Note: the PDK is modified. The flow below ran on ASAP7 with modified .lib files, in which the cells' delays, pin capacitances and power were randomly rescaled. The results are therefore not those of the original ASAP7. The other PDK files (.lef, .gds, wire RC) are unchanged.

### src/rtl/alu_pkg.sv
// Shared ALU constants: datapath width and the ALU-control opcode encoding.
package alu_pkg;

  localparam int ALU_W = 32;

  localparam logic [3:0] CTL_AND = 4'b0000;
  localparam logic [3:0] CTL_OR  = 4'b0001;
  localparam logic [3:0] CTL_ADD = 4'b0010;
  localparam logic [3:0] CTL_SUB = 4'b0110;
  localparam logic [3:0] CTL_SLT = 4'b0111;
  localparam logic [3:0] CTL_NOR = 4'b1100;
  localparam logic [3:0] CTL_XOR = 4'b1101;

endpackage

### src/rtl/alu_addsub.sv
// Shared adder for ADD/SUB/SLT. Subtraction is a + ~b + 1; ovf is the
// two's-complement overflow of whichever operation was performed.
module alu_addsub
  import alu_pkg::*;
(
  input  logic signed [ALU_W-1:0] a,
  input  logic signed [ALU_W-1:0] b,
  input  logic                    sub,
  output logic signed [ALU_W-1:0] sum,
  output logic                    ovf
);

  logic signed [ALU_W-1:0] b_op;
  logic        [ALU_W-1:0] cin;

  assign b_op = sub ? ~b : b;
  assign cin  = {{(ALU_W-1){1'b0}}, sub};
  assign sum  = $signed($unsigned(a) + $unsigned(b_op) + cin);

  // Overflow: both addends share a sign that the result does not.
  assign ovf  = (a[ALU_W-1] == b_op[ALU_W-1]) && (sum[ALU_W-1] != a[ALU_W-1]);

endmodule

### src/rtl/alu.sv
// 32-bit MIPS ALU: combinational op select and zero detect, followed by
// one register stage holding the result and the zero flag.
module alu
  import alu_pkg::*;
(
  input  logic                    clk,
  input  logic                    reset,
  input  logic [3:0]              ctl,
  input  logic signed [ALU_W-1:0] a,
  input  logic signed [ALU_W-1:0] b,
  output logic [ALU_W-1:0]        out,
  output logic                    z
);

  // Signed less-than corrected for overflow of the difference.
  function automatic logic signed_less(input logic d_msb, input logic ovf);
    return d_msb ^ ovf;
  endfunction

  logic                    sub_p0;
  logic signed [ALU_W-1:0] sum_p0;
  logic                    ovf_p0;
  logic [ALU_W-1:0]        res_p0;
  logic                    zero_p0;

  assign sub_p0 = (ctl == CTL_SUB) || (ctl == CTL_SLT);

  alu_addsub u_addsub (
    .a   (a),
    .b   (b),
    .sub (sub_p0),
    .sum (sum_p0),
    .ovf (ovf_p0)
  );

  // Operation select; unused codes yield zero.
  always_comb begin
    res_p0 = '0;
    unique case (ctl)
      CTL_ADD,
      CTL_SUB: res_p0 = sum_p0;
      CTL_AND: res_p0 = a & b;
      CTL_OR:  res_p0 = a | b;
      CTL_NOR: res_p0 = ~(a | b);
      CTL_XOR: res_p0 = a ^ b;
      CTL_SLT: res_p0 = {{(ALU_W-1){1'b0}}, signed_less(sum_p0[ALU_W-1], ovf_p0)};
      default: res_p0 = '0;
    endcase
  end

  assign zero_p0 = (res_p0 == '0);

  // ---- stage p0 -> registered outputs ----
  // Result/flag register; reset wins over any operation in the same cycle.
  always_ff @(posedge clk) begin
    if (reset) begin
      out <= '0;
      z   <= 1'b1;
    end else begin
      out <= res_p0;
      z   <= zero_p0;
    end
  end

endmodule

### config.mk
export PLATFORM = asap7
export DESIGN_NAME = alu
export DESIGN_NICKNAME = d
export VERILOG_FILES = /design/src/rtl/alu_pkg.sv /design/src/rtl/alu_addsub.sv /design/src/rtl/alu.sv
export SDC_FILE = /design/constraint.sdc
export NUM_CORES = 1
export LEC_CHECK = 0
export ABC_AREA = 1
export ABC_CLOCK_PERIOD_IN_PS = 620
export BUFFER_PORTS_ARGS = -buffer_cell BUFx2_ASAP7_75t_R
export CAP_MARGIN = 20
export CORE_MARGIN = 1
export CORE_UTILIZATION = 54
export CORNER = WC
export CTS_CLUSTER_DIAMETER = 25
export DETAILED_ROUTE_END_ITERATION = 10
export PLACE_DENSITY = 0.81
export SYNTH_ARGS = -nofsm -noshare
export SYNTH_HDL_FRONTEND = slang
export SYNTH_HIERARCHICAL = 1
export SYNTH_MINIMUM_KEEP_SIZE = 0
export SYNTH_SLANG_ARGS = --single-unit
export WC_NLDM_LIB_FILES = /design/modified/asap7sc7p5t_AO_RVT_SS_nldm_211120.lib /design/modified/asap7sc7p5t_INVBUF_RVT_SS_nldm_220122.lib /design/modified/asap7sc7p5t_OA_RVT_SS_nldm_211120.lib /design/modified/asap7sc7p5t_SIMPLE_RVT_SS_nldm_211120.lib /design/modified/asap7sc7p5t_SEQ_RVT_SS_nldm_220123.lib
### constraint.sdc
# times in ps, capacitances in fF
create_clock -name clk -period 620 [get_ports clk]
set_input_delay 124 -clock clk [delete_from_list [all_inputs] [get_ports clk]]
set_output_delay 124 -clock clk [all_outputs]
set_load 0.5 [all_outputs]
### asap7_excerpts/config.mk
# From asap7/config.mk (excerpt)
# A value set with ?= is a default, which the design's own settings replace.
export DONT_USE_CELLS          = *x1p*_ASAP7* *xp*_ASAP7*
export DONT_USE_CELLS          += SDF* ICG*
export IO_PLACER_H             ?= M4
export IO_PLACER_V             ?= M5
export MIN_ROUTING_LAYER       ?= M2
export MIN_CLK_ROUTING_LAYER   ?= M4
export MAX_ROUTING_LAYER       ?= M7
### asap7_excerpts/tech.lef
# From asap7/lef/asap7_tech_1x_201209.lef (excerpt)
LAYER M1
  TYPE ROUTING ;
  DIRECTION VERTICAL ;
  PITCH 0.036 ;
  WIDTH 0.018 ;
END M1
LAYER M2
  TYPE ROUTING ;
  DIRECTION HORIZONTAL ;
  WIDTH 0.018 ;
  PITCH 0.045 0.036 ;
END M2
LAYER M3
  TYPE ROUTING ;
  DIRECTION VERTICAL ;
  PITCH 0.036 ;
  WIDTH 0.018 ;
END M3
LAYER M4
  TYPE ROUTING ;
  DIRECTION HORIZONTAL ;
  PITCH 0.048 ;
  WIDTH 0.024 ;
END M4
LAYER M5
  TYPE ROUTING ;
  DIRECTION VERTICAL ;
  PITCH 0.048 ;
  WIDTH 0.024 ;
END M5
LAYER M6
  TYPE ROUTING ;
  DIRECTION HORIZONTAL ;
  PITCH 0.064 ;
  WIDTH 0.032 ;
END M6
LAYER M7
  TYPE ROUTING ;
  DIRECTION VERTICAL ;
  PITCH 0.064 ;
  WIDTH 0.032 ;
  TYPE ROUTING ;
  DIRECTION VERTICAL ;
END M7
# From asap7/lef/asap7sc7p5t_28_R_1x_220121a.lef (excerpt)
SITE asap7sc7p5t
  CLASS CORE ;
  SIZE 0.054 BY 0.270 ;
END asap7sc7p5t
### asap7_excerpts/setRC.tcl
# From asap7/setRC.tcl (excerpt)
# kohm/um and fF/um, for estimates until the routed wires are extracted.
set_layer_rc -layer M2 -resistance 4.62311E-02 -capacitance 1.84542E-01
set_layer_rc -layer M3 -resistance 3.63251E-02 -capacitance 1.53955E-01
set_layer_rc -layer M4 -resistance 2.03083E-02 -capacitance 1.89434E-01
set_layer_rc -layer M5 -resistance 1.93005E-02 -capacitance 1.71593E-01
set_layer_rc -layer M6 -resistance 1.18619E-02 -capacitance 1.76146E-01
set_layer_rc -layer M7 -resistance 1.25311E-02 -capacitance 1.47030E-01
set_wire_rc -signal -resistance 3.23151E-02 -capacitance 1.73323E-01
set_wire_rc -clock -resistance 5.13971E-02 -capacitance 1.44549E-01
### asap7_excerpts/modified/cells.lib
/* modified .lib (not the original values) */
/* An excerpt, not the whole library; the values are the modified ones that the flow read. It holds,
   for a selection of cell families, the type with the most instances after synthesis of the first
   run. It also covers part of the worst setup path after layout of the first run. Delay tables are
   given for some arcs of that path, cut to the rows and columns near its slews and loads. Where
   several tables fit an arc's edges, the slowest sets its delay; tables that set no delay on this
   path are left out. Further tables are examples, with their first few index points only. All files
   have the units and conditions of the first. Everything else is left out. */
/* /design/modified/asap7sc7p5t_AO_RVT_SS_nldm_211120.lib (modified) */
library (asap7sc7p5t_AO_RVT_SS_nldm_211120) {
  delay_model : table_lookup;
  capacitive_load_unit (1,ff);
  leakage_power_unit : "1pW";
  time_unit : "1ps";
  voltage_unit : "1V";
  input_threshold_pct_fall : 50;
  input_threshold_pct_rise : 50;
  nom_voltage : 0.63;
  output_threshold_pct_fall : 50;
  output_threshold_pct_rise : 50;
  slew_lower_threshold_pct_fall : 10;
  slew_lower_threshold_pct_rise : 10;
  slew_upper_threshold_pct_fall : 90;
  slew_upper_threshold_pct_rise : 90;
  lu_table_template (delay_template_7x7_x1) {
    variable_1 : input_net_transition;
    variable_2 : total_output_net_capacitance;
  }
  cell (AO21x1_ASAP7_75t_R) {
    area : 0.08748;
    leakage_power () {
      value : 1691.3;
    }
    pin (Y) {
      direction : output;
      function : "(A1 * A2) + (B)";
    }
    pin (A1) {
      direction : input;
      capacitance : 0.689438;
      rise_capacitance : 0.689438;
      fall_capacitance : 0.67946;
    }
    pin (A2) {
      direction : input;
      capacitance : 0.707858;
      rise_capacitance : 0.707539;
      fall_capacitance : 0.707858;
    }
    pin (B) {
      direction : input;
      capacitance : 0.709049;
      rise_capacitance : 0.703957;
      fall_capacitance : 0.709049;
    }
  }
  cell (AO21x2_ASAP7_75t_R) {
    area : 0.10206;
    pin (Y) {
      direction : output;
      function : "(A1 * A2) + (B)";
      timing () {
        related_pin : "A1";
        timing_sense : positive_unate;
        timing_type : combinational;
        cell_fall (delay_template_7x7_x1) {
          index_1 ("10, 20");
          index_2 ("1.44, 2.88, 5.76");
          values ( \
            "26.4509, 30.0485, 36.0967", \
            "28.2865, 31.9674, 37.9782" \
          );
        }
      }
    }
    pin (A1) {
      direction : input;
      capacitance : 0.690037;
      rise_capacitance : 0.690037;
      fall_capacitance : 0.680752;
    }
    pin (A2) {
      direction : input;
      capacitance : 0.709779;
      rise_capacitance : 0.709779;
      fall_capacitance : 0.70964;
    }
    pin (B) {
      direction : input;
      capacitance : 0.710586;
      rise_capacitance : 0.705556;
      fall_capacitance : 0.710586;
    }
  }
}
/* /design/modified/asap7sc7p5t_INVBUF_RVT_SS_nldm_220122.lib (modified) */
library (asap7sc7p5t_INVBUF_RVT_SS_nldm_211120) {
  lu_table_template (delay_template_7x7_x1) {
    variable_1 : input_net_transition;
    variable_2 : total_output_net_capacitance;
  }
  cell (BUFx2_ASAP7_75t_R) {
    area : 0.0729;
    leakage_power () {
      value : 1357.85;
    }
    pin (Y) {
      direction : output;
      function : "A";
    }
    pin (A) {
      direction : input;
      capacitance : 0.59767;
      rise_capacitance : 0.59767;
      fall_capacitance : 0.597522;
    }
  }
  cell (BUFx6f_ASAP7_75t_R) {
    area : 0.1458;
    pin (Y) {
      direction : output;
      function : "A";
      timing () {
        related_pin : "A";
        timing_sense : positive_unate;
        timing_type : combinational;
        cell_fall (delay_template_7x7_x1) {
          index_1 ("20, 40, 80, 160");
          index_2 ("2.88, 5.76");
          values ( \
            "28.5201, 31.8706", \
            "35.3319, 38.7052", \
            "45.3625, 48.9895", \
            "58.5945, 62.6019" \
          );
        }
      }
    }
    pin (A) {
      direction : input;
      capacitance : 1.3207;
      rise_capacitance : 1.3207;
      fall_capacitance : 1.31926;
    }
  }
  cell (INVx1_ASAP7_75t_R) {
    area : 0.04374;
    leakage_power () {
      value : 615.227;
    }
    pin (Y) {
      direction : output;
      function : "!A";
    }
    pin (A) {
      direction : input;
      capacitance : 0.781334;
      rise_capacitance : 0.781334;
      fall_capacitance : 0.780451;
    }
  }
  cell (INVx2_ASAP7_75t_R) {
    area : 0.05832;
    pin (Y) {
      direction : output;
      function : "!A";
      timing () {
        related_pin : "A";
        timing_sense : negative_unate;
        timing_type : combinational;
        cell_fall (delay_template_7x7_x1) {
          index_1 ("5, 10, 20, 40");
          index_2 ("2.88, 5.76");
          values ( \
            "9.27708, 15.0806", \
            "10.7906, 16.6334", \
            "13.9406, 19.7633", \
            "18.9511, 26.1534" \
          );
        }
      }
    }
    pin (A) {
      direction : input;
      capacitance : 1.49764;
      rise_capacitance : 1.49764;
      fall_capacitance : 1.49533;
    }
  }
}
/* /design/modified/asap7sc7p5t_OA_RVT_SS_nldm_211120.lib (modified) */
library (asap7sc7p5t_OA_RVT_SS_nldm_211120) {
  lu_table_template (delay_template_7x7_x1) {
    variable_1 : input_net_transition;
    variable_2 : total_output_net_capacitance;
  }
  cell (OAI21x1_ASAP7_75t_R) {
    area : 0.11664;
    leakage_power () {
      value : 1412.82;
    }
    pin (Y) {
      direction : output;
      function : "(!A1 * !A2) + (!B)";
      timing () {
        related_pin : "A1";
        timing_sense : negative_unate;
        timing_type : combinational;
        cell_rise (delay_template_7x7_x1) {
          index_1 ("5, 10, 20");
          index_2 ("0.72, 1.44");
          values ( \
            "16.4722, 21.5692", \
            "18.01, 23.0828", \
            "21.3078, 26.3934" \
          );
        }
      }
    }
    pin (A1) {
      direction : input;
      capacitance : 1.32643;
      rise_capacitance : 1.32643;
      fall_capacitance : 1.31384;
    }
    pin (A2) {
      direction : input;
      capacitance : 1.12793;
      rise_capacitance : 1.12793;
      fall_capacitance : 1.12552;
    }
    pin (B) {
      direction : input;
      capacitance : 1.50615;
      rise_capacitance : 1.50497;
      fall_capacitance : 1.50615;
    }
  }
}
/* /design/modified/asap7sc7p5t_SIMPLE_RVT_SS_nldm_211120.lib (modified) */
library (asap7sc7p5t_SIMPLE_RVT_SS_nldm_211120) {
  lu_table_template (delay_template_7x7_x1) {
    variable_1 : input_net_transition;
    variable_2 : total_output_net_capacitance;
  }
  power_lut_template (power_template_7x7_x1) {
    variable_1 : input_transition_time;
    variable_2 : total_output_net_capacitance;
  }
  cell (AND2x2_ASAP7_75t_R) {
    area : 0.08748;
    leakage_power () {
      value : 1513.17;
    }
    pin (Y) {
      direction : output;
      function : "(A * B)";
    }
    pin (A) {
      direction : input;
      capacitance : 0.58622;
      rise_capacitance : 0.58622;
      fall_capacitance : 0.572672;
    }
    pin (B) {
      direction : input;
      capacitance : 0.642408;
      rise_capacitance : 0.641753;
      fall_capacitance : 0.642408;
    }
  }
  cell (AND3x4_ASAP7_75t_R) {
    area : 0.20412;
    pin (Y) {
      direction : output;
      function : "(A * B * C)";
      timing () {
        related_pin : "C";
        timing_sense : positive_unate;
        timing_type : combinational;
        cell_fall (delay_template_7x7_x1) {
          index_1 ("10, 20");
          index_2 ("5.76, 11.52, 23.04");
          values ( \
            "42.0052, 49.5984, 62.8434", \
            "44.9653, 52.6116, 65.8556" \
          );
        }
      }
    }
    pin (A) {
      direction : input;
      capacitance : 1.21784;
      rise_capacitance : 1.21723;
      fall_capacitance : 1.21784;
    }
    pin (B) {
      direction : input;
      capacitance : 1.16281;
      rise_capacitance : 1.16281;
      fall_capacitance : 1.11972;
    }
    pin (C) {
      direction : input;
      capacitance : 1.20455;
      rise_capacitance : 1.20455;
      fall_capacitance : 1.15875;
    }
  }
  cell (FAx1_ASAP7_75t_R) {
    area : 0.20412;
    pin (CON) {
      direction : output;
      function : "(!A * !B) + (!A * !CI) + (!B * !CI)";
      timing () {
        related_pin : "B";
        timing_sense : negative_unate;
        timing_type : combinational;
        when : "(!A * CI)";
        cell_rise (delay_template_7x7_x1) {
          index_1 ("10, 20, 40");
          index_2 ("1.44, 2.88");
          values ( \
            "27.7917, 40.0564", \
            "29.5961, 42.0965", \
            "33.5508, 45.8764" \
          );
        }
      }
    }
    pin (SN) {
      direction : output;
      function : "(A * B * !CI) + (A * !B * CI) + (!A * B * CI) + (!A * !B * !CI)";
    }
    pin (A) {
      direction : input;
      capacitance : 1.59735;
      rise_capacitance : 1.59735;
      fall_capacitance : 1.59421;
    }
    pin (B) {
      direction : input;
      capacitance : 1.74778;
      rise_capacitance : 1.74681;
      fall_capacitance : 1.74778;
    }
    pin (CI) {
      direction : input;
      capacitance : 1.32629;
      rise_capacitance : 1.32192;
      fall_capacitance : 1.32629;
    }
  }
  cell (MAJx2_ASAP7_75t_R) {
    area : 0.13122;
    leakage_power () {
      value : 2583.02;
    }
    pin (Y) {
      direction : output;
      function : "(A * B) + (A * C) + (B * C)";
    }
    pin (A) {
      direction : input;
      capacitance : 0.528086;
      rise_capacitance : 0.527814;
      fall_capacitance : 0.528086;
    }
    pin (B) {
      direction : input;
      capacitance : 0.993918;
      rise_capacitance : 0.985938;
      fall_capacitance : 0.993918;
    }
    pin (C) {
      direction : input;
      capacitance : 0.83849;
      rise_capacitance : 0.83849;
      fall_capacitance : 0.836868;
    }
  }
  cell (NAND2x1_ASAP7_75t_R) {
    area : 0.08748;
    leakage_power () {
      value : 1172.88;
    }
    pin (Y) {
      direction : output;
      function : "(!A) + (!B)";
      timing () {
        related_pin : "B";
        timing_sense : negative_unate;
        timing_type : combinational;
        cell_rise (delay_template_7x7_x1) {
          index_1 ("10, 20, 40, 80");
          index_2 ("0.72, 1.44, 2.88");
          values ( \
            "13.5423, 18.3459, 27.512", \
            "17.0216, 21.6501, 30.9109", \
            "22.4123, 28.5061, 38.0458", \
            "29.8499, 38.1328, 51.0467" \
          );
        }
      }
    }
    pin (A) {
      direction : input;
      capacitance : 1.13763;
      rise_capacitance : 1.13763;
      fall_capacitance : 1.09768;
    }
    pin (B) {
      direction : input;
      capacitance : 1.13707;
      rise_capacitance : 1.13695;
      fall_capacitance : 1.13707;
    }
  }
  cell (NOR2x1_ASAP7_75t_R) {
    area : 0.08748;
    leakage_power () {
      value : 1785.34;
    }
    pin (Y) {
      direction : output;
      function : "(!A * !B)";
      timing () {
        related_pin : "B";
        timing_sense : negative_unate;
        timing_type : combinational;
        cell_fall (delay_template_7x7_x1) {
          index_1 ("10, 20, 40");
          index_2 ("0.72, 1.44, 2.88");
          values ( \
            "10.5558, 13.8783, 20.2439", \
            "13.7588, 17.1601, 23.5034", \
            "18.332, 22.9635, 30.1974" \
          );
        }
      }
      internal_power () {
        related_pin : "B";
        rise_power (power_template_7x7_x1) {
          index_1 ("5, 10");
          index_2 ("0.72, 1.44");
          values ( \
            "0.257851, 0.261603", \
            "0.250937, 0.255439" \
          );
        }
      }
    }
    pin (A) {
      direction : input;
      capacitance : 1.20346;
      rise_capacitance : 1.16876;
      fall_capacitance : 1.20346;
    }
    pin (B) {
      direction : input;
      capacitance : 1.22324;
      rise_capacitance : 1.22324;
      fall_capacitance : 1.22103;
    }
  }
  cell (OR3x1_ASAP7_75t_R) {
    area : 0.08748;
    leakage_power () {
      value : 793.148;
    }
    pin (Y) {
      direction : output;
      function : "(A) + (B) + (C)";
      timing () {
        related_pin : "A";
        timing_sense : positive_unate;
        timing_type : combinational;
        cell_rise (delay_template_7x7_x1) {
          index_1 ("5, 10, 20");
          index_2 ("0.72, 1.44, 2.88");
          values ( \
            "15.4006, 19.3022, 26.7783", \
            "16.7968, 20.7175, 28.2289", \
            "19.5811, 23.481, 30.907" \
          );
        }
      }
    }
    pin (A) {
      direction : input;
      capacitance : 0.58213;
      rise_capacitance : 0.58213;
      fall_capacitance : 0.581345;
    }
    pin (B) {
      direction : input;
      capacitance : 0.541557;
      rise_capacitance : 0.534568;
      fall_capacitance : 0.541557;
    }
    pin (C) {
      direction : input;
      capacitance : 0.542109;
      rise_capacitance : 0.532639;
      fall_capacitance : 0.542109;
    }
  }
  cell (XOR2x2_ASAP7_75t_R) {
    area : 0.16038;
    leakage_power () {
      value : 2369.9;
    }
    pin (Y) {
      direction : output;
      function : "(A * !B) + (!A * B)";
      timing () {
        related_pin : "A";
        timing_sense : negative_unate;
        timing_type : combinational;
        when : "B";
        cell_rise (delay_template_7x7_x1) {
          index_1 ("5, 10, 20");
          index_2 ("1.44, 2.88");
          values ( \
            "29.9631, 33.7436", \
            "30.9881, 34.7303", \
            "33.0827, 36.859" \
          );
        }
      }
      internal_power () {
        related_pin : "B";
        when : "!A";
        rise_power (power_template_7x7_x1) {
          index_1 ("5, 10, 20");
          index_2 ("1.44, 2.88, 5.76");
          values ( \
            "0.225413, 0.232308, 0.240057", \
            "0.224029, 0.230646, 0.238458", \
            "0.222159, 0.228512, 0.236176" \
          );
        }
      }
    }
    pin (A) {
      direction : input;
      capacitance : 0.923508;
      rise_capacitance : 0.854023;
      fall_capacitance : 0.923508;
    }
    pin (B) {
      direction : input;
      capacitance : 0.98226;
      rise_capacitance : 0.98226;
      fall_capacitance : 0.973536;
    }
  }
}
/* /design/modified/asap7sc7p5t_SEQ_RVT_SS_nldm_220123.lib (modified) */
library (asap7sc7p5t_SEQ_RVT_SS_nldm_220123) {
  lu_table_template (delay_template_7x7) {
    variable_1 : input_net_transition;
    variable_2 : total_output_net_capacitance;
  }
  power_lut_template (passive_power_template_7x1) {
    variable_1 : input_transition_time;
  }
  cell (DFFHQNx1_ASAP7_75t_R) {
    area : 0.2916;
    leakage_power () {
      value : 2518.59;
    }
    pin (QN) {
      direction : output;
      function : "IQN";
      timing () {
        related_pin : "CLK";
        timing_sense : non_unate;
        timing_type : rising_edge;
        cell_rise (delay_template_7x7) {
          index_1 ("5, 10, 20");
          index_2 ("0.72, 1.44, 2.88");
          values ( \
            "44.7808, 49.7476, 57.8804", \
            "45.9553, 50.9187, 59.0554", \
            "48.3475, 53.3077, 61.4413" \
          );
        }
      }
    }
    pin (CLK) {
      direction : input;
      capacitance : 0.562764;
      rise_capacitance : 0.562674;
      fall_capacitance : 0.562764;
      internal_power () {
        when : "(!D * !QN)";
        fall_power (passive_power_template_7x1) {
          index_1 ("5, 10");
          values ( \
            "0.695005, 0.691766" \
          );
        }
      }
    }
    pin (D) {
      direction : input;
      capacitance : 0.661155;
      rise_capacitance : 0.661155;
      fall_capacitance : 0.653508;
    }
    ff (IQN,IQNN) {
      clocked_on : "CLK";
      next_state : "!D";
    }
  }
}
The following results are with the modified .lib, not the original.
## After elaboration in Yosys (flattened, before gate mapping)

Index checks and enable logic that the tools add are counted.

| storage, ports and cells | value |
|---|---|
| register bits after elaboration | 33 |
| output and inout bits | 33 |
| logic and storage cells | 25 |
| input bits | 70 |

| cells by class | value |
|---|---|
| eq/ne operators | 8 |
| multiplexer cells | 2 |
| bitwise logic cells | 6 |
| reduce and logical (&&, ||, !) cells | 5 |
| add/sub/neg operators | 2 |

Operators with widths:

| kind | number |
|---|---|
| $pmux W32 S6 | 1 |
| $not A32 Y32 | 2 |
| $add A32 B1 Y32 | 1 |
| $add A32 B32 Y32 | 1 |
| $and A32 B32 Y32 | 1 |
| $logic_not A32 Y1 | 1 |
| $mux W32 | 1 |
| $or A32 B32 Y32 | 1 |
| $xor A32 B32 Y32 | 1 |
| $eq A4 B3 Y1 const B | 2 |
| $eq A4 B4 Y1 const B | 2 |
| $eq A4 B1 Y1 const B | 1 |
| $eq A4 B2 Y1 const B | 1 |
| $logic_not A4 Y1 | 1 |
| $reduce_or A2 Y1 | 1 |
| $eq A1 B1 Y1 | 1 |
| $logic_and A1 B1 Y1 | 1 |
| $logic_or A1 B1 Y1 | 1 |
| $ne A1 B1 Y1 | 1 |
| $xor A1 B1 Y1 | 1 |

## Logic depth before layout (Yosys ltp)

Gate-level depths: netlist of the first run.

| logic depth | value |
|---|---|
| depth after elaboration | 10 |
| depth in mapped cells | 21 |
| mapped depth without buffers | 20 |

## Hierarchy

The synthesis of the first run kept the hierarchy.

By module, submodules not included:

| module | sequential area each (um^2) | instances | area each (um^2) | cells each |
|---|---|---|---|---|
| alu | 9.623 | 1 | 47.152 | 430 |
| alu_addsub | 0.000 | 1 | 38.404 | 351 |

## Least setup slack after synthesis of the first run

OpenSTA, ideal clock, no wires.

| path | value |
|---|---|
| path kind | input to register |
| start | input ctl[3] |
| end | register z |
| setup time | 17.7 ps |
| data arrival time | 664.5 ps |
| path buffers | 1 |
| slack | -62.1 ps |
| stages | 21 |
| required time | 602.3 ps |
| cells stage by stage | INVx1 > AND3x1 > BUFx6f > XOR2x2 > XOR2x2 > AND2x2 > NAND2x2 > INVx1 > AO21x1 > AOI21x1 > INVx1 > AOI21x1 > XOR2x1 > XOR2x2 > AOI22x1 > AND3x1 > NAND2x1 > NOR2x1 > NAND2x1 > NOR2x1 > AO21x2 |

| between the ends | value |
|---|---|
| cells in the longest elaborated chain, start to end | 10 |
| elaborated cells between the ends (all ways) | 18 |
| those cells by class | add/sub (2); eq/ne (8); mux (2); bitwise (1); reduce/logical (5) |

Ends and longest elaborated chain:

| what | line | text |
|---|---|---|
| start: declaration | alu.sv:8 | `input logic [3:0] ctl,` |
| $eq A4 B3 Y1 | alu.sv:26 | `assign sub_p0 = (ctl == CTL_SUB) \|\| (ctl == CTL_SLT);` |
| $logic_or A1 B1 Y1 (*) | alu.sv:26 |  |
| via sub_p0 | alu.sv:20 | `logic sub_p0;` |
| $mux W32 | alu_addsub.sv:16 | `assign b_op = sub ? ~b : b;` |
| $add A32 B32 Y32 | alu_addsub.sv:18 | `assign sum = $signed($unsigned(a) + $unsigned(b_op) + cin);` |
| $add A32 B1 Y32 (*) | alu_addsub.sv:18 |  |
| via sum_p0[31] | alu.sv:21 | `logic signed [ALU_W-1:0] sum_p0;` |
| $ne A1 B1 Y1 | alu_addsub.sv:21 | `assign ovf = (a[ALU_W-1] == b_op[ALU_W-1]) && (sum[ALU_W-1] != a[ALU_W-1]);` |
| $logic_and A1 B1 Y1 | alu_addsub.sv:21 |  |
| $xor A1 B1 Y1 | alu.sv:17 | `return d_msb ^ ovf;` |
| $pmux W32 S6 (*) | alu.sv:39 | `unique case (ctl)` |
| $logic_not A32 Y1 (*) | alu.sv:51 | `assign zero_p0 = (res_p0 == '0);` |
| end signal: assignment | alu.sv:61 | `z <= zero_p0;` |
| end: declaration | alu.sv:12 | `output logic z` |

Mark *: on every way through the listed nets, which the timed path passes. The rest lies on a longest branch.
A chain may end at the register's enable or synchronous reset.

## Worst setup path in the final report of the first run

| path | value |
|---|---|
| start | input ctl[1] |
| end | register z |

| between the ends | value |
|---|---|
| elaborated cells between the ends (all ways) | 18 |
| those cells by class | add/sub (2); eq/ne (8); mux (2); bitwise (1); reduce/logical (5) |

RTL lines:

| what | line |
|---|---|
| $eq A4 B3 Y1 | alu.sv:26 |
| $logic_or A1 B1 Y1 (*) | alu.sv:26 |
| via sub_p0 | alu.sv:20 |
| $mux W32 | alu_addsub.sv:16 |
| $add A32 B32 Y32 | alu_addsub.sv:18 |
| $add A32 B1 Y32 (*) | alu_addsub.sv:18 |
| via sum_p0[12] | alu.sv:21 |
| $pmux W32 S6 (*) | alu.sv:39 |
| $logic_not A32 Y1 (*) | alu.sv:51 |

Marked as above.

## Cells and area after synthesis of the first run, for the excerpt's cell types

Instances and area:

| cell | number | area (um^2) |
|---|---|---|
| NOR2x1 | 126 | 11.022 |
| AND2x2 | 109 | 9.535 |
| NAND2x1 | 98 | 8.573 |
| AO21x1 | 92 | 8.048 |
| XOR2x2 | 78 | 12.510 |
| INVx1 | 55 | 2.406 |
| DFFHQNx1 | 33 | 9.623 |
| OR3x1 | 32 | 2.799 |
| BUFx2 | 13 | 0.948 |
| BUFx6f | 9 | 1.312 |
| MAJx2 | 5 | 0.656 |
| AO21x2 | 2 | 0.204 |
| INVx2 | 2 | 0.117 |
| FAx1 | 1 | 0.204 |
| OAI21x1 | 1 | 0.117 |
| types not in the excerpt (17) | 125 | 17.481 |
| total | 781 | 85.555 |

## Cell delays on the worst setup path of the routed design of the first run

With extracted wires. A load is pins plus wire; the timer also models wire resistance, so a delay can differ from the table's value at that load.

| launch | value |
|---|---|
| path kind | input to register |
| arrival at the input port | 124.0 ps |

Arc by arc:

| cell | timing arc | transitions | input wire delay (ps) | slew at the input (ps) | fanout | load (fF) | cell delay (ps) | arrival at the output (ps) |
|---|---|---|---|---|---|---|---|---|
| BUFx2 | A->Y | fall->fall | 0.1 | 0.2 | 2 | 1.91 | 27.3 | 151.4 |
| AND3x4 | C->Y | fall->fall | 0.1 | 17.3 | 8 | 15.08 | 53.4 | 204.9 |
| BUFx6f | A->Y | fall->fall | 4.3 | 48.2 | 5 | 5.60 | 40.3 | 249.5 |
| XNOR2x2 | A->Y | fall->rise | 0.4 | 18.2 | 2 | 2.85 | 32.7 | 282.5 |
| INVx2 | A->Y | rise->fall | 0.2 | 18.6 | 2 | 3.13 | 13.9 | 296.6 |
| FAx1 | B->CON | fall->rise | 0.2 | 16.4 | 2 | 1.62 | 30.5 | 327.3 |
| INVx1 | A->Y | rise->fall | 0.1 | 51.3 | 2 | 2.34 | 26.4 | 353.8 |
| AO21x1 | A1->Y | fall->fall | 0.1 | 29.7 | 2 | 1.73 | 29.6 | 383.5 |
| AO21x1 | A1->Y | fall->fall | 0.2 | 17.6 | 3 | 3.18 | 32.3 | 416.0 |
| AO21x1 | A1->Y | fall->fall | 0.8 | 28.1 | 3 | 2.35 | 31.7 | 448.4 |
| BUFx2 | A->Y | fall->fall | 0.1 | 21.9 | 1 | 1.12 | 32.2 | 480.7 |
| XOR2x2 | A->Y | fall->rise | 0.1 | 13.1 | 1 | 2.20 | 33.4 | 514.3 |
| AOI22x1 | A2->Y | rise->fall | 0.5 | 16.2 | 1 | 1.20 | 11.8 | 526.6 |
| NAND2x1 | B->Y | fall->rise | 0.1 | 27.1 | 1 | 1.26 | 22.8 | 549.5 |
| NOR2x1 | B->Y | rise->fall | 0.0 | 30.9 | 2 | 2.33 | 24.4 | 573.9 |
| NAND2x1 | B->Y | fall->rise | 0.3 | 30.1 | 1 | 1.21 | 23.4 | 597.6 |
| NOR2x1 | A->Y | rise->fall | 0.1 | 31.0 | 1 | 1.39 | 22.0 | 619.7 |
| NAND2x1 | B->Y | fall->rise | 0.1 | 22.3 | 1 | 1.59 | 23.3 | 643.2 |
| NOR2x1 | B->Y | rise->fall | 0.2 | 32.7 | 1 | 0.72 | 16.6 | 660.0 |
| AO21x2 | A1->Y | fall->fall | 0.0 | 16.4 | 1 | 0.74 | 25.9 | 685.9 |

| at the end point | value |
|---|---|
| data arrival time | 686.0 ps |
| required time | 698.0 ps |
| slack | 12.0 ps |

The following results are with the modified .lib, not the original.
==> flow_summary.toml, run 1 <==
[placed_design]
dp.cells = 1043
dp_hpwl_um = 1570
portBuffers = 102
place.gp.congestion = 0.603

[layout]
syn2layout_area_growth_pct = 19.9
drive_above_1_share_pct = 46.8
fin_nets = 1037
final_common_cell = "BUFx2"
n_antenna_cell = 0
final_cell_mix = "BUFx2, NOR2x1, AND2x2"
final_cells = 1059

[pwr]
power_per_cell_area_nw_per_um2 = 3710
combPwrFrac_pct = 67.5
switching_share_pct = 33.9
power.total_mw = 0.381
p_leak_nw = 1120
power_frac_clock_pct = 10.4
ir_drop_mv = 1.10
p_sw_mw = 0.129
power.internal_mw = 0.251
seq_power_share_pct = 22.1

[floorplanning]
core_um2 = 156
core.rowCount = 46
dieArea_um2 = 213
start_util_pct = 55.0
die_h_um = 14.6
die_x_um = 14.6
ioPinCount = 103

[sta]
finalSetupViolations = 0
slew_violations = 0
tightest_slew_ps = 169
finalCritPeriodShare_pct = 98.1
rsz0062_at_grt = "false"
fin_tns_setup_ps = 0
hold_viol_final = 0
period_needed_ps = 608
slew_headroom_pct = 47.2
max_freq_ghz = 1.64

[cts]
tritoncts = "built"
clk_path_buf_depth = 2
numCtsBuffers = 5
hold_buffers = 0
cts_sinks = 33
htree_num_levels = 2
clk_pin_slew_ps = 36
cts-root-buf = "BUFx4"

[setup_path]
cp_max_fo = 8
start_kind = "input pin"
cpPeakStageDelay_ps = 53
worstSetupPathType = "in2reg"
worstPathRequired_ps = 698
path_cells = "BUFx2 -> AND3x4 -> BUFx6f -> XNOR2x2 -> INVx2 -> FAx1 -> INVx1 -> AO21x1 -> AO21x1 -> AO21x1 -> BUFx2 -> XOR2x2 -> AOI22x1 -> NAND2x1 -> NOR2x1 -> NAND2x1 -> NOR2x1 -> NAND2x1 -> NOR2x1 -> AO21x2"
critPathArrivalTime_ps = 686
cp_slowest_cell = "AND3x4"
crit_path_end_kind = "flop"

[yosys]
seq_area_frac_synth_pct = 11.2
syn_nets = 852
synth.avg_cell_area_um2 = 0.110
synth_seq_cells = 33
ys_warn_count = 33
netlist_instances = 781
synth_area_um2 = 85.6
netlist-cell-type-count = 32

[run_status]
status = "completed"

[detailed_routing]
vias = 6804
drtIter0Drc = 111
drc = 0
dr.pass1.iters = 4
vias_per_cell = 6.42
ant_nets = 0
wirelength_um = 1840
avgRoutedWirePerCell_um = 1.73

[global_routing]
grt_overflow = 0
grt_pass1_wl_um = 2940
grt_pass1_vias = 6330
grt_max_degree = 34
grt_usage_pct = 10.6

[flow_run]
cap_violations = 0

[worst_hold_path]
hold_class = "in2reg"
registers in the layout, indices dropped and copies added (netlist names):
name and cells:
out 32, z 1
repair_timing:
action	4_1_cts	5_1_grt
setup buffers	0	6
pin swaps	0	18
endpoints found under the setup margin	1	1
gates resized for setup	2	15
hold endpoints to repair	0	0
gates cloned	0	2
synth_stat cells:
| cell | instances | share of area (%) |
|---|---|---|
| DFFHQNx1 | 33 | 11 |
| BUFx2 | 13 | 1.1 |
| BUFx4f | 2 | 0.27 |
| XOR2x2 | 78 | 15 |
| XOR2x1 | 2 | 0.41 |
| AO21x1 | 92 | 9.4 |
| XNOR2x1 | 1 | 0.20 |
| AND2x4 | 2 | 0.34 |
| NAND2x2 | 10 | 1.7 |
| AO21x2 | 2 | 0.24 |
| OR2x2 | 1 | 0.10 |
| FAx1 | 1 | 0.24 |
| XNOR2x2 | 15 | 2.8 |
| BUFx12f | 3 | 0.92 |
| NOR2x2 | 4 | 0.68 |
| INVx2 | 2 | 0.14 |
| NOR3x2 | 1 | 0.34 |
| NAND2x1 | 98 | 10 |
| INVx1 | 55 | 2.8 |
| MAJx2 | 5 | 0.77 |
| OR3x1 | 32 | 3.3 |
| NAND3x1 | 1 | 0.19 |
| OR2x6 | 1 | 0.20 |
| AOI22x1 | 34 | 5.8 |
| AOI211x1 | 1 | 0.20 |
| INVx3 | 1 | 0.085 |
| OAI21x1 | 1 | 0.14 |
| AND3x1 | 3 | 0.31 |
| BUFx6f | 9 | 1.5 |
| AND2x2 | 109 | 11 |
| AOI21x1 | 43 | 5.9 |
| NOR2x1 | 126 | 13 |
worst paths after layout:
kind	startpoint	slack, ps	end	cells after the start
max	ctl[1]	12	z	20
min	b[2]	123	out[2]	5
metrics by stage:
step / setup slack [ps] / hold slack, ps / instance area, um2 / util, %
2_1_floorplan: -12.6 / 162 / 86.4 / -
3_3_place_gp: -99.5 / 201 / 101 / 64.6
3_5_place_dp: -99.1 / 201 / 101 / 64.6
4_1_cts: 0.0447 / 121 / 101 / 65.1
5_1_grt: 0.172 / 123 / 103 / 65.9
6_report: 12.0 / 123 / 103 / 65.9
power by group through the flow:
| stage | registers, mW | clock network (mW) | logic, mW |
|---|---|---|---|
| finish | 0.0844 | 0.0395 | 0.257 |
| CTS | 0.0844 | 0.0398 | 0.253 |
| global route | 0.0844 | 0.0417 | 0.265 |
| floorplan | 0.0874 | 0 | 0.199 |
| global placement | 0.0875 | 0 | 0.251 |
| detailed placement | 0.0875 | 0 | 0.252 |
critical path, delay by kind of cell:
kind | cells | cell delay, ps
adder cells (fa/ha/maj) | 1 | 30
AND/OR/NAND/NOR | 7 | 186
XOR/XNOR | 2 | 66
buffers and inverters | 5 | 140
AO/OA/AOI/OAI | 5 | 131
area by class of cell:
type / count / area (um2)
clock buffers: 5 / 0.510
clock inverters: 3 / 0.204
fillers: 865 / 53.0
inverters: 58 / 2.76
multi-input cells: 663 / 70.5
flip-flops and latches: 33 / 9.62
well taps: 92 / 2.68
repair buffers: 205 / 16.3
metal layers:
metal	vias up	wire [um]	part of all wire [%]	GRT usage, %
M6	0	0	0	0
M2	3496	707	39	25.4
M3	380	883	48	21.4
M1	2870	-	-	-
M7	-	0	0	0
M5	2	50	2.7	2.28
M4	56	194	11	2.04
kinds of logic after synthesis:
group	share of synthesized area (%)
xor gates and xnor gates	18.0
DFF	11.2
AOI/OAI and AO/OA	21.6
buffers and inverters	6.87
and+or+nand+nor	41.2
adders and majority gates	1.01
No activity file was read; power rests on OpenSTA's default activity.
==> run 2, diff against run 1 <==
- GPL_TIMING_DRIVEN: default -> 0
- RECOVER_POWER: default -> 50
The following results are with the modified .lib, not the original.
==> flow_summary.toml, run 2 (synthesis results as in run 1) <==
[run_status]
status = "complete, but fails checks"
violations = "setup timing"

[setup_path]
crit_path_end_kind = "flop"
path_buf_inv = 2
path_cells = "BUFx4f -> AND3x4 -> BUFx12f -> XOR2x2 -> XOR2x2 -> AND2x2 -> AND2x2 -> AO21x1 -> AO21x2 -> AO21x1 -> XOR2x2 -> AOI22x1 -> NAND2x1 -> NOR2x1 -> NAND2x1 -> NOR2x1 -> NAND2x1 -> NOR2x1 -> AO21x2"
critPathArrivalTime_ps = 701
path_delay_family = "simple AND/OR/NAND/NOR gates"
start_kind = "input pin"
cp_max_fo = 8
worstPathRequired_ps = 696
worstSetupPathType = "in2reg"
cp_slowest_cell = "AND3x4"
cpPeakStageDelay_ps = 60

[global_routing]
grt_overflow = 0
grt_usage_pct = 11.3
grt_pass1_vias = 6272
grt_max_degree = 12
grt_pass1_wl_um = 3040

[cts]
clk_pin_slew_ps = 34
tritoncts = "built"
hold_buffers = 0
clk_path_buf_depth = 2
htree_num_levels = 2
cts_sinks = 33
cts-root-buf = "BUFx4"
numCtsBuffers = 5

[floorplanning]
die_x_um = 14.6
core.rowCount = 46
ioPinCount = 103
dieArea_um2 = 213
start_util_pct = 55.0
core_um2 = 156
die_h_um = 14.6

[placed_design]
portBuffers = 100
dp_hpwl_um = 1630
place.gp.congestion = 0.620

[layout]
area.sequential_um2 = 9.62
largest_register = "out"
n_antenna_cell = 0
fin_nets = 975
reg.largest.list = "out x32, z x1"
drive_above_1_share_pct = 43.2
final_cell_mix = "NOR2x1, BUFx2, AND2x2"
syn2layout_area_growth_pct = 15.6
n_fill_cell = 921
largest_reg_flops = 32
final_common_cell = "NOR2x1"
multi_input_area_um2 = 70.5

[detailed_routing]
ant_nets = 0
dr.pass1.iters = 4
drtIter0Drc = 63
vias = 6690
wirelength_um = 1960
vias_per_cell = 6.71
avgRoutedWirePerCell_um = 1.97
drc = 0

[sta]
rsz0062_at_grt = "true"
slew_violations = 0
tightest_slew_ps = 137
max_freq_ghz = 1.60
slew_headroom_pct = 57.1
hold_slack_ps = 81.3
hold_viol_final = 0
setup_slack_ps = -5.01
finalSetupViolations = 1
finalCritPeriodShare_pct = 101
fin_tns_setup_ps = -5.01
period_needed_ps = 625

[pwr]
p_leak_nw = 1090
ir_drop_mv = 1.16
power_per_cell_area_nw_per_um2 = 3670

[worst_hold_path]
hold_class = "in2reg"

[flow_run]
cap_violations = 0
[run 2: changes by cell type in the layout (fill, tap and decap cells not counted), sizes merged]
| cell | before | now |
|---|---|---|
| BUF | 210 | 148 |
[run 2: cell type report]
| type | count | share of cell area [%] |
|---|---|---|
| plain buffers | 27 | 3.67 |
| well taps | 92 | 2.71 |
| inverters | 58 | 2.79 |
| flip-flops and latches | 33 | 9.73 |
| clock buffers | 5 | 0.516 |
| multi-input cells | 663 | 71.3 |
| clock inverters | 3 | 0.206 |
| repair buffers | 116 | 9.08 |
[run 2: repair_timing]
item / 4_1_cts / 5_1_grt
setup buffers: 10 / 3
endpoints found under the hold margin: 0 / 0
cloned: 3 / 0
pin swaps: 21 / 14
setup endpoints to repair: 1 / 1
resized for setup: 18 / 1
[run 2: path summary, 6_finish.rpt]
kind | startpoint | endpoint | cells past startpoint
setup / recovery | ctl[2] | z | 19
hold / removal | reset | out[15] | 2
[run 2: metrics by stage]
stage / instance area, um2 / cells / util, % / total power, mW / worst slack [ps]
3_3_place_gp: 96.3 / 973 / 61.9 / 0.319 / -151
5_1_grt: 98.9 / 997 / 63.6 / 0.372 / -18.0
6_report: 98.9 / 997 / 63.6 / 0.363 / -5.01
4_1_cts: 98.6 / 994 / 63.4 / 0.361 / 0.0619
3_5_place_dp: 96.3 / 973 / 61.9 / 0.320 / -149
2_1_floorplan: 86.4 / 781 / - / 0.287 / -12.6
[run 2: layer usage]
metal  GRT usage (%)  up-vias  routed length [um]
M1                 -     2746                   -
M2              26.3     3488                 739
M3              23.8      401                 958
M4              2.08       55                 207
M5              2.40        0                  54
M6                 0        0                   0
M7                 0        -                   0
[run 2: power by group]
part	switching, mW	internal [mW]	total, mW
Combinational	0.104	0.134	0.239
Sequential	0.00104	0.0833	0.0844
Clock	0.0200	0.0188	0.0388
Total	0.125	0.236	0.363
==> run 3, diff against run 2 <==
- ABC_CLOCK_PERIOD_IN_PS: 620 -> 780
- CORE_UTILIZATION: 54 -> 60
- PLACE_DENSITY: 0.81 -> 0.85
- clock period: 620 -> 780 ps (I/O delays scaled with it)
The following results are with the modified .lib, not the original.
==> flow_summary.toml, run 3 (synthesis results as in run 1) <==
[sta]
finalCritPeriodShare_pct = 97.2
tightest_slew_ps = 137
hold_viol_final = 0
fin_tns_setup_ps = 0
finalSetupViolations = 0
setup_slack_ps = 21.8
slew_violations = 0
period_needed_ps = 758
slew_headroom_pct = 57.3
rsz0062_at_grt = "false"
max_freq_ghz = 1.32

[layout]
final_cell_mix = "NOR2x1, BUFx2, AND2x2"
final_common_cell = "NOR2x1"
largest_register = "out"
fin_nets = 959
largest_reg_flops = 32
drive_above_1_share_pct = 41.2
fin_util_pct = 69.6
syn2layout_area_growth_pct = 12.3
reg.largest.list = "out x32, z x1"
n_antenna_cell = 0

[setup_path]
start_kind = "input pin"
worstSetupPathType = "in2reg"
critPathArrivalTime_ps = 835
cp_max_fo = 10
worstPathRequired_ps = 857
crit_path_end_kind = "flop"

[detailed_routing]
vias_per_cell = 6.97
wl_m4_um = 237
wirelength_um = 1960
drtIter0Drc = 109
drc = 0
avgRoutedWirePerCell_um = 2.01
wl_m3_um = 955
dr.pass1.iters = 4
m2_length_um = 672
ant_nets = 0
vias = 6793
top_layer_used = "M5"

[placed_design]
dp_hpwl_um = 1670
pre_cts_ws_ps = -55.0
place.gp.congestion = 0.635
portBuffers = 100

[floorplanning]
core_um2 = 138
ioPinCount = 103
start_util_pct = 62.0
die_x_um = 13.9
die_h_um = 13.9
dieArea_um2 = 194
core.rowCount = 43

[cts]
hold_buffers = 0
clk_pin_slew_ps = 32
numCtsBuffers = 5
clk_path_buf_depth = 2
cts-root-buf = "BUFx4"
cts_sinks = 33
ctsResizeCount = 0
tritoncts = "built"
cts_setup_buffers = 0
htree_num_levels = 2

[global_routing]
grt_max_degree = 11
grt_pass1_wl_um = 3040
grt_overflow = 0
grt_usage_pct = 12.4
grt_pass1_vias = 6479

[flow_run]
cap_violations = 0

[run_status]
status = "completed"

[pwr]
p_leak_nw = 1040
power_per_cell_area_nw_per_um2 = 2940
ir_drop_mv = 1.13

[worst_hold_path]
hold_class = "in2reg"
==> run 3: layout make-up <==
class	instances	area, um2
Clock buffer	6	0.583
Buffer	27	3.28
Timing Repair Buffer	100	7.29
Inverter	58	2.60
Tap cell	86	2.51
Clock inverter	2	0.117
Fill cell	760	41.9
Multi-Input combinational cell	663	70.1
Sequential cell	33	9.62
==> run 3: report_power, final <==
group / switching, mW / internal, mW / leakage, nW
logic: 0.0818 / 0.102 / 965
clock network: 0.0150 / 0.0158 / 7.85
registers: 0.000842 / 0.0663 / 70.0
==> run 3: worst paths after layout <==
| kind | from | to | slack, ps | cells past startpoint |
|---|---|---|---|---|
| worst max-delay path | ctl[3] | z | 22 | 21 |
| worst min-delay path | reset | out[15] | 113 | 2 |
==> run 3: worst max-delay path, cell delays in order <==
cell,delay [ps]
BUFx2,45
INVx1,29
AND3x1,79
BUFx6f,59
XOR2x2,32
XOR2x2,35
NAND2x2,28
NOR2x1,22
NAND2x1,26
NAND2x1,26
AO21x1,36
AO21x1,28
XOR2x2,33
AOI22x1,11
NAND2x1,23
NOR2x1,31
NAND2x1,29
NOR2x1,20
NAND2x1,27
NOR2x1,20
AO21x2,26
==> run 3: layer usage <==
layer,vias up,track usage (%)
M7,-,0
M6,0,0
M5,0,4.32
M4,75,2.13
M3,452,26.1
M2,3551,27.2
M1,2715,-
==> run 3: metrics by stage <==
stage / power (mW) / hold slack, ps / instance area (um2) / std cells
after global routing: 0.289 / 112 / 96.1 / 975
after detailed placement: 0.253 / 198 / 95.4 / 967
after floorplan: 0.226 / 194 / 85.6 / 781
after CTS: 0.282 / 111 / 96.1 / 975
after global placement: 0.252 / 197 / 95.4 / 967
final: 0.283 / 113 / 96.1 / 975
